--- config.mk ---
export PLATFORM = ihp-sg13g2
export DESIGN_NAME = i2c_eeprom_slave_flat
export DESIGN_NICKNAME = d
export VERILOG_FILES = /design/src/rtl/i2c_eeprom_slave_if.sv /design/src/rtl/i2c_eeprom_slave.sv /design/src/flat_wrapper.sv
export SDC_FILE = /design/constraint.sdc
export NUM_CORES = 2
export LEC_CHECK = 0
export ABC_CLOCK_PERIOD_IN_PS = 3100
export BUFFER_PORTS_ARGS = -buffer_cell sg13g2_buf_4
export CORE_UTILIZATION = 48
export DETAILED_ROUTE_END_ITERATION = 10
export MAX_ROUTING_LAYER = Metal4
export PLACE_DENSITY = 0.71
export RECOVER_POWER = 50
export SYNTH_ARGS = -nofsm -noshare
export SYNTH_HDL_FRONTEND = slang
export SYNTH_SLANG_ARGS = --single-unit
--- constraint.sdc ---
create_clock -name clk -period 3.1 [get_ports clk]
set_input_delay 0.465 -clock clk [delete_from_list [all_inputs] [get_ports clk]]
set_output_delay 0.465 -clock clk [all_outputs]
set_load 0.05 [all_outputs]
--- src/rtl/i2c_eeprom_slave_if.sv ---
`default_nettype none
// ============================================================================
//  Module      : i2c_eeprom_slave_if
//  Description : Bus bundle between an I2C master model and the EEPROM slave:
//                oversampled SCL / resolved SDA in, SDA pull-down enable out,
//                write protect, plus busy and address-pointer status.
//  Revision    : 1.0  initial release
// ============================================================================
interface i2c_eeprom_slave_if #(
   parameter int MEM_AW = 8
);
   logic              scl;
   logic              sda_in;
   logic              sda_oe;
   logic              wp;
   logic              busy;
   logic [MEM_AW-1:0] addr_ptr;

   modport slave (
      input  scl,
      input  sda_in,
      input  wp,
      output sda_oe,
      output busy,
      output addr_ptr
   );

   modport master (
      output scl,
      output sda_in,
      output wp,
      input  sda_oe,
      input  busy,
      input  addr_ptr
   );
endinterface
`default_nettype wire

--- src/rtl/i2c_eeprom_slave.sv ---
`default_nettype none
// ============================================================================
//  Module      : i2c_eeprom_slave
//  Description : 24LC-style I2C EEPROM slave. Oversamples SCL/SDA on clk,
//                decodes START/STOP/repeated START, supports byte/page write,
//                current-address, random and sequential read, and emulates
//                the internal write cycle with a busy timer.
//  Revision    : 1.0  initial release
// ============================================================================
module i2c_eeprom_slave #(
   parameter logic [6:0] DEV_ADDR    = 7'b1010000,
   parameter int         MEM_AW      = 8,
   parameter int         PAGE_SIZE   = 32,
   parameter int         T_WR_CYCLES = 500000
) (
   input  wire logic         clk,
   input  wire logic         reset,
   i2c_eeprom_slave_if.slave bus
);
   localparam int                c_TW        = $clog2(T_WR_CYCLES + 1);
   localparam logic [MEM_AW-1:0] c_PAGE_MASK = MEM_AW'(PAGE_SIZE - 1);

   typedef enum logic [3:0] {
      S_IDLE, S_DEV, S_ACK_DEV, S_AHI, S_ACK_AHI, S_ALO, S_ACK_ALO,
      S_WDATA, S_ACK_W, S_RDATA, S_MACK
   } state_t;

   state_t            state_q, state_d;
   logic              scl_s1_q, scl_s2_q, scl_prev_q;
   logic              sda_s1_q, sda_s2_q, sda_prev_q;
   logic [3:0]        bit_cnt_q, bit_cnt_d;
   logic [7:0]        shift_q, shift_d;
   logic              rw_q, rw_d;
   logic [MEM_AW-1:0] addr_ptr_q, addr_ptr_d;
   logic              sda_oe_q, sda_oe_d;
   logic              wr_pending_q, wr_pending_d;
   logic              busy_q, busy_d;
   logic [c_TW-1:0]   timer_q, timer_d;
   logic              w_mem_we;

   // Array powers up erased (all 0xFF); reset deliberately leaves it alone.
   logic [7:0] mem_q [2**MEM_AW] = '{default: 8'hFF};

   logic              w_scl_rise, w_scl_fall, w_start, w_stop, w_byte_done;
   logic [7:0]        w_rd_byte;
   logic [MEM_AW-1:0] w_page_inc, w_load_addr;

   assign w_scl_rise  = scl_s2_q & ~scl_prev_q;
   assign w_scl_fall  = ~scl_s2_q & scl_prev_q;
   assign w_start     = scl_s2_q & scl_prev_q & sda_prev_q & ~sda_s2_q;
   assign w_stop      = scl_s2_q & scl_prev_q & ~sda_prev_q & sda_s2_q;
   assign w_byte_done = w_scl_fall & (bit_cnt_q == 4'd8);
   assign w_rd_byte   = mem_q[addr_ptr_q];
   // Page write: upper address bits hold, bits inside the page wrap.
   assign w_page_inc  = (addr_ptr_q & ~c_PAGE_MASK) | ((addr_ptr_q + 1'b1) & c_PAGE_MASK);

   generate
      if (MEM_AW > 8) begin : g_wide_addr
         logic [MEM_AW-9:0] addr_hi_q;
         // Keep only the implemented part of the address high byte.
         always_ff @(posedge clk) begin
            if (reset)                                addr_hi_q <= '0;
            else if (state_q == S_AHI && w_byte_done) addr_hi_q <= shift_q[MEM_AW-9:0];
         end
         assign w_load_addr = {addr_hi_q, shift_q};
      end else begin : g_narrow_addr
         assign w_load_addr = shift_q[MEM_AW-1:0];
      end
   endgenerate

   // Bring SCL/SDA into the clk domain and keep the previous sample for edge detect.
   always_ff @(posedge clk) begin
      if (reset) begin
         scl_s1_q <= 1'b1; scl_s2_q <= 1'b1; scl_prev_q <= 1'b1;
         sda_s1_q <= 1'b1; sda_s2_q <= 1'b1; sda_prev_q <= 1'b1;
      end else begin
         scl_s1_q <= bus.scl;    scl_s2_q <= scl_s1_q; scl_prev_q <= scl_s2_q;
         sda_s1_q <= bus.sda_in; sda_s2_q <= sda_s1_q; sda_prev_q <= sda_s2_q;
      end
   end

   // Protocol state and datapath registers.
   always_ff @(posedge clk) begin
      if (reset) begin
         state_q      <= S_IDLE;
         bit_cnt_q    <= '0;
         shift_q      <= '0;
         rw_q         <= 1'b0;
         addr_ptr_q   <= '0;
         sda_oe_q     <= 1'b0;
         wr_pending_q <= 1'b0;
         busy_q       <= 1'b0;
         timer_q      <= '0;
      end else begin
         state_q      <= state_d;
         bit_cnt_q    <= bit_cnt_d;
         shift_q      <= shift_d;
         rw_q         <= rw_d;
         addr_ptr_q   <= addr_ptr_d;
         sda_oe_q     <= sda_oe_d;
         wr_pending_q <= wr_pending_d;
         busy_q       <= busy_d;
         timer_q      <= timer_d;
      end
   end

   // Array write port, committed when a write-data byte completes.
   always_ff @(posedge clk) begin
      if (w_mem_we) mem_q[addr_ptr_q] <= shift_q;
   end

   // Next-state logic: START/STOP override everything, otherwise bit-level protocol.
   always_comb begin
      state_d      = state_q;
      bit_cnt_d    = bit_cnt_q;
      shift_d      = shift_q;
      rw_d         = rw_q;
      addr_ptr_d   = addr_ptr_q;
      sda_oe_d     = sda_oe_q;
      wr_pending_d = wr_pending_q;
      busy_d       = busy_q;
      timer_d      = timer_q;
      w_mem_we     = 1'b0;

      if (busy_q) begin
         timer_d = timer_q - 1'b1;
         if (timer_q <= c_TW'(1)) busy_d = 1'b0;
      end

      if (w_stop) begin
         state_d   = S_IDLE;
         sda_oe_d  = 1'b0;
         bit_cnt_d = '0;
         if (wr_pending_q) begin
            wr_pending_d = 1'b0;
            busy_d       = 1'b1;
            timer_d      = c_TW'(T_WR_CYCLES);
         end
      end else if (w_start) begin
         state_d   = S_DEV;
         sda_oe_d  = 1'b0;
         bit_cnt_d = '0;
      end else begin
         case (state_q)
            S_DEV, S_AHI, S_ALO, S_WDATA: begin
               if (w_scl_rise && bit_cnt_q != 4'd8) begin
                  shift_d   = {shift_q[6:0], sda_s2_q};
                  bit_cnt_d = bit_cnt_q + 4'd1;
               end else if (w_byte_done) begin
                  bit_cnt_d = '0;
                  sda_oe_d  = 1'b1;
                  case (state_q)
                     S_DEV: begin
                        if (shift_q[7:1] == DEV_ADDR && !busy_q) begin
                           rw_d    = shift_q[0];
                           state_d = S_ACK_DEV;
                        end else begin
                           sda_oe_d = 1'b0;
                           state_d  = S_IDLE;
                        end
                     end
                     S_AHI: state_d = S_ACK_AHI;
                     S_ALO: begin
                        addr_ptr_d = w_load_addr;
                        state_d    = S_ACK_ALO;
                     end
                     default: begin
                        // Protected writes are still acknowledged, just not stored.
                        if (!bus.wp) begin
                           w_mem_we     = 1'b1;
                           wr_pending_d = 1'b1;
                        end
                        addr_ptr_d = w_page_inc;
                        state_d    = S_ACK_W;
                     end
                  endcase
               end
            end
            S_ACK_DEV, S_ACK_AHI, S_ACK_ALO, S_ACK_W: begin
               if (w_scl_fall) begin
                  sda_oe_d  = 1'b0;
                  bit_cnt_d = '0;
                  case (state_q)
                     S_ACK_DEV: begin
                        if (rw_q) begin
                           shift_d  = w_rd_byte;
                           sda_oe_d = ~w_rd_byte[7];
                           state_d  = S_RDATA;
                        end else begin
                           state_d  = S_AHI;
                        end
                     end
                     S_ACK_AHI: state_d = S_ALO;
                     default:   state_d = S_WDATA;
                  endcase
               end
            end
            S_RDATA: begin
               if (w_scl_rise) begin
                  bit_cnt_d = bit_cnt_q + 4'd1;
               end else if (w_scl_fall) begin
                  if (bit_cnt_q == 4'd8) begin
                     sda_oe_d   = 1'b0;
                     addr_ptr_d = addr_ptr_q + 1'b1;
                     state_d    = S_MACK;
                  end else if (bit_cnt_q != 4'd0) begin
                     shift_d  = {shift_q[6:0], 1'b0};
                     sda_oe_d = ~shift_q[6];
                  end
               end
            end
            S_MACK: begin
               if (w_scl_rise && sda_s2_q) begin
                  state_d = S_IDLE;
               end else if (w_scl_fall) begin
                  bit_cnt_d = '0;
                  shift_d   = w_rd_byte;
                  sda_oe_d  = ~w_rd_byte[7];
                  state_d   = S_RDATA;
               end
            end
            default: ;
         endcase
      end
   end

   assign bus.sda_oe   = sda_oe_q;
   assign bus.busy     = busy_q;
   assign bus.addr_ptr = addr_ptr_q;
endmodule
`default_nettype wire

--- src/flat_wrapper.sv ---
// flat-port wrapper written by rule: the top's interface ports become plain ports
module i2c_eeprom_slave_flat 
#(
   parameter logic [6:0] DEV_ADDR    = 7'b1010000,
   parameter int         MEM_AW      = 8,
   parameter int         PAGE_SIZE   = 32,
   parameter int         T_WR_CYCLES = 500000
)
  (clk, reset, bus_scl, bus_sda_in, bus_wp, bus_sda_oe, bus_busy, bus_addr_ptr);
  i2c_eeprom_slave_if #(.MEM_AW(MEM_AW)) bus_i ();
  input  wire logic clk;
  input  wire logic reset;
  input wire logic [$bits(bus_i.scl)-1:0] bus_scl;
  input wire logic [$bits(bus_i.sda_in)-1:0] bus_sda_in;
  input wire logic [$bits(bus_i.wp)-1:0] bus_wp;
  output wire logic [$bits(bus_i.sda_oe)-1:0] bus_sda_oe;
  output wire logic [$bits(bus_i.busy)-1:0] bus_busy;
  output wire logic [$bits(bus_i.addr_ptr)-1:0] bus_addr_ptr;
  assign bus_i.scl = bus_scl;
  assign bus_i.sda_in = bus_sda_in;
  assign bus_i.wp = bus_wp;
  assign bus_sda_oe = bus_i.sda_oe;
  assign bus_busy = bus_i.busy;
  assign bus_addr_ptr = bus_i.addr_ptr;
  i2c_eeprom_slave #(.DEV_ADDR(DEV_ADDR), .MEM_AW(MEM_AW), .PAGE_SIZE(PAGE_SIZE), .T_WR_CYCLES(T_WR_CYCLES)) u_core (.clk(clk), .reset(reset), .bus(bus_i));
endmodule
==> metrics.cfg <==
[clock_network]
cts_max_path_buffers = 4
cts.sink_count = 2109
cts_tree = done
post_cts.repair.setup_buffers = 0
worst_skew_pair.late_latency_ps = 470
worst_setup_hold_path_clk_slew_ps = 20
cts.htree.levels = 6
clock-root-buffer = sg13g2_buf_16
cts_inserted_buffers = 345

[floorplan]
floorplan.core_area_sq_um = 376200
n_tap_cell = 0
boundary_pin_count = 15
floorplan.initialDensity_pct = 48.25
die_height_microns = 650.0
placement_rows = 162
die_width_microns = 650.0
dieArea_sq_um = 422500

[synth]
synth_sequential_area_ratio_pct = 56.92
ys_top_cells_by_area = sg13g2_dfrbpq_1 57%, sg13g2_mux2_1 17%, sg13g2_mux4_1 9.7%, sg13g2_o21ai_1 2.7%, sg13g2_buf_4 2.6%
synthCells = 7332
post_synth_most_frequent_cells = 2,109 x sg13g2_dfrbpq_1, 1,725 x sg13g2_mux2_1, 645 x sg13g2_nand2_1
synth_top_area_cell = sg13g2_dfrbpq_1
synthesized_area_per_cell_sq_um = 24.76
dominantRegCellSynth = sg13g2_dfrbpq_1
synth_area_sq_um = 181500
synthMostInstantiatedCell = sg13g2_dfrbpq_1
synth_seq_cells = 2109
synth_cell_type_count = 38
ys_warns = 1
yosys.area.top_type_share_pct = 56.92

[critical_path]
crit_path_start = u_core.scl_prev_q
worstSetupEndpoint = u_core.mem_q[89][7]
rr_endpoint = u_core.mem_q[89][7]
rrSetupSlack_ps = 100
timing_worst_setup_path_type = register to register
cp_data_required_time_ps = 3440
worstSetupStartpointType = register
cp_num_cells = 8
crit_chain = nor2b_1, nand2_1, or4_1, nor4_1, buf_2, nand2_1, buf_1, mux2_1
crit_path_max_fanout = 7
worstSetupEndpointType = register
critPathSlowestCell = sg13g2_nor4_1
reg2reg_from = u_core.scl_prev_q
worst_path_buffer_plus_inverter_count = 2
ff2ff_path_depth = 8
worst_path_largest_cell_delay_ps = 690
critical-path-top-cell-by-count = sg13g2_nand2_1
critical-path-top-delay-family = simple AND/OR/NAND/NOR gates
cp_data_arrival_time_ps = 3340

[finish]
antenna_cells = 0
design.final.nets = 10002
area_growth_syn_to_layout_pct = 16.73
drive_gt1_share_pct = 5.589

[grt]
grt_pass1_wl_microns = 590800
gr-max-usage-layer = Metal2
metal3_usage_pct = 20.66
grt_overflow = 0
number_of_antenna_violations_at_the_first_check_in_global_routing = 1
groute.usage.overall_pct = 16.82
number_of_global_route_vias_before_repair = 68890
gr-usage-metal2_pct = 28.24
grt_use_metal4_pct = 0.6496
grt_max_degree = 17

[routing]
routed_via_density = 6.569
dr.first_iter.drc_count = 4632
drt-wirelength-per-cell_microns = 41.29
dr_total_vias = 65817
routed_wirelength_microns = 413700
antenna_left = 0
drt_first_pass_iters = 5
drc_errors = 0

[worst_hold_path]
timing.hold.worst.start = bus_scl
hold_critical_path_depth = 2
min-delay-path-class = input port to register

[power_and_ir_drop]
pwr_density_cell_nw_per_um2 = 298.3
power_leakage_nw = 11740
switching_share_pct = 14.22
sequential_share_of_power_pct = 58.3
clock_power_share_pct = 41.1
ir_drop_v = 0.009142
power_report.internal_total_mw = 54.22
combPwrFrac_pct = 0.5
switching_power_mw = 8.989
report.power.total_mw = 63.22

[outcome]
failed_checks = max-fanout violations
status = complete, but fails checks

[placement]
buffer_ports.inserted = 14
dp_slack_ps = 89.97
place.gp.congestion = 0.6687
dpl.hpwl_microns = 315400

[sta]
fanout_violations = 1
timing_worst_slew_pin_value_ps = 781.2
timing.slew.headroom_pct = 68.84
period_needed_ps = 3001
skew_ps = 31.01
total_negative_slack_for_setup_checks_ps = 0
timing.final.max_slew_violations = 0
timing_hold_violations_final = 0
postLayoutSetupSlackWorst_ps = 99.24
post-route-period-util_pct = 96.80
rsz0062_at_grt = no
clock.fmax_mhz = 333.2
finish_stage_setup_viols = 0

[job]
max_cap_violations = 0

## stage by stage
| step | hold WS [ps] | cell area, sq um | util [%] | std cells |
|---|---|---|---|---|
| after floorplan | 260.4 | 196800 | - | 9440 |
| after global placement | 269.3 | 195400 | 51.94 | 9648 |
| after detailed placement | 275.4 | 195400 | 51.94 | 9648 |
| after CTS | 5.009 | 212200 | 56.40 | 10019 |
| after global routing | 37.53 | 211900 | 56.32 | 10020 |
| final | 196.2 | 211900 | 56.32 | 10020 |
## sequential cells by signal, summed over array words and instances, names as in the netlist, 4 cells and up, named ones only
register and cells:
u_core.state_q 4, u_core.shift_q 8, u_core.bus.addr_ptr 8, u_core.mem_q 2048, u_core.timer_q 19, u_core.bit_cnt_q 4
## layer usage
layer,wire [microns],vias up
Metal2,202500,31870
Metal4,19650,0
Metal3,191600,2126
Metal5,0,-
Metal1,-,31821
## cells by family after synthesis
group | synth area share (%)
mux | 26.92
flops | 56.92
simple gates | 5.652
compound gates | 4.843
buf+inv | 5.547
xor+xnor | 0.1199
other cells | 0.003998
## layout make-up
cell class / count / area (sq um)
repair buffers: 1065 / 8393
flip-flops and latches: 2109 / 103300
inverters: 30 / 166.9
tie cells: 2109 / 15310
multi-input cells: 4337 / 67960
fillers: 18311 / 164300
clock buffers: 370 / 16760
## cells in the final DEF, fill, tap and decap left out, types with 7 or more instances in the layout
| cell | n |
|---|---|
| sg13g2_a21oi_1 | 101 |
| sg13g2_or4_1 | 7 |
| sg13g2_o21ai_1 | 539 |
| sg13g2_nor4_1 | 27 |
| sg13g2_dfrbpq_1 | 2108 |
| sg13g2_nor2_1 | 135 |
| sg13g2_and2_1 | 36 |
| sg13g2_tiehi | 2109 |
| sg13g2_mux4_1 | 461 |
| sg13g2_buf_16 | 369 |
| sg13g2_mux2_1 | 1725 |
| sg13g2_nand3_1 | 40 |
| sg13g2_nor3_1 | 35 |
| sg13g2_nand2b_1 | 151 |
| sg13g2_nor2b_1 | 46 |
| sg13g2_a22oi_1 | 182 |
| sg13g2_buf_4 | 30 |
| sg13g2_nor2_2 | 19 |
| sg13g2_nand2_1 | 672 |
| sg13g2_buf_2 | 119 |
| sg13g2_or2_1 | 16 |
| sg13g2_nand4_1 | 39 |
| sg13g2_a221oi_1 | 60 |
| sg13g2_xnor2_1 | 10 |
| sg13g2_buf_8 | 14 |
| sg13g2_a21o_1 | 11 |
| sg13g2_buf_1 | 901 |
| sg13g2_inv_1 | 28 |
## power groups by stage
stage / Clock, mW / Sequential [mW] / Combinational [mW]
2_1_floorplan: 0 / 37.2 / 0.272
3_3_place_gp: 0 / 37.2 / 0.282
3_5_place_dp: 0 / 37.2 / 0.283
4_1_cts: 25.9 / 36.9 / 0.284
5_1_grt: 27.0 / 36.9 / 0.401
6_report: 26.0 / 36.9 / 0.342
## worst min-delay path by stage
stage	slack, ps	to
floorplan	260	u_core.mem_q[15][3]
CTS	5	u_core.scl_s1_q
global route	40	u_core.scl_s1_q
global placement	270	u_core.mem_q[15][3]
detailed placement	280	u_core.mem_q[161][3]
finish	200	u_core.scl_s1_q
## what timing repair did
action,CTS,global route
hold endpoints to repair,1,1
hold buffers,1,1
gates resized for setup,0,1
endpoints found under the setup margin,0,2
Note: power is estimated with default switching activity, not from simulation.
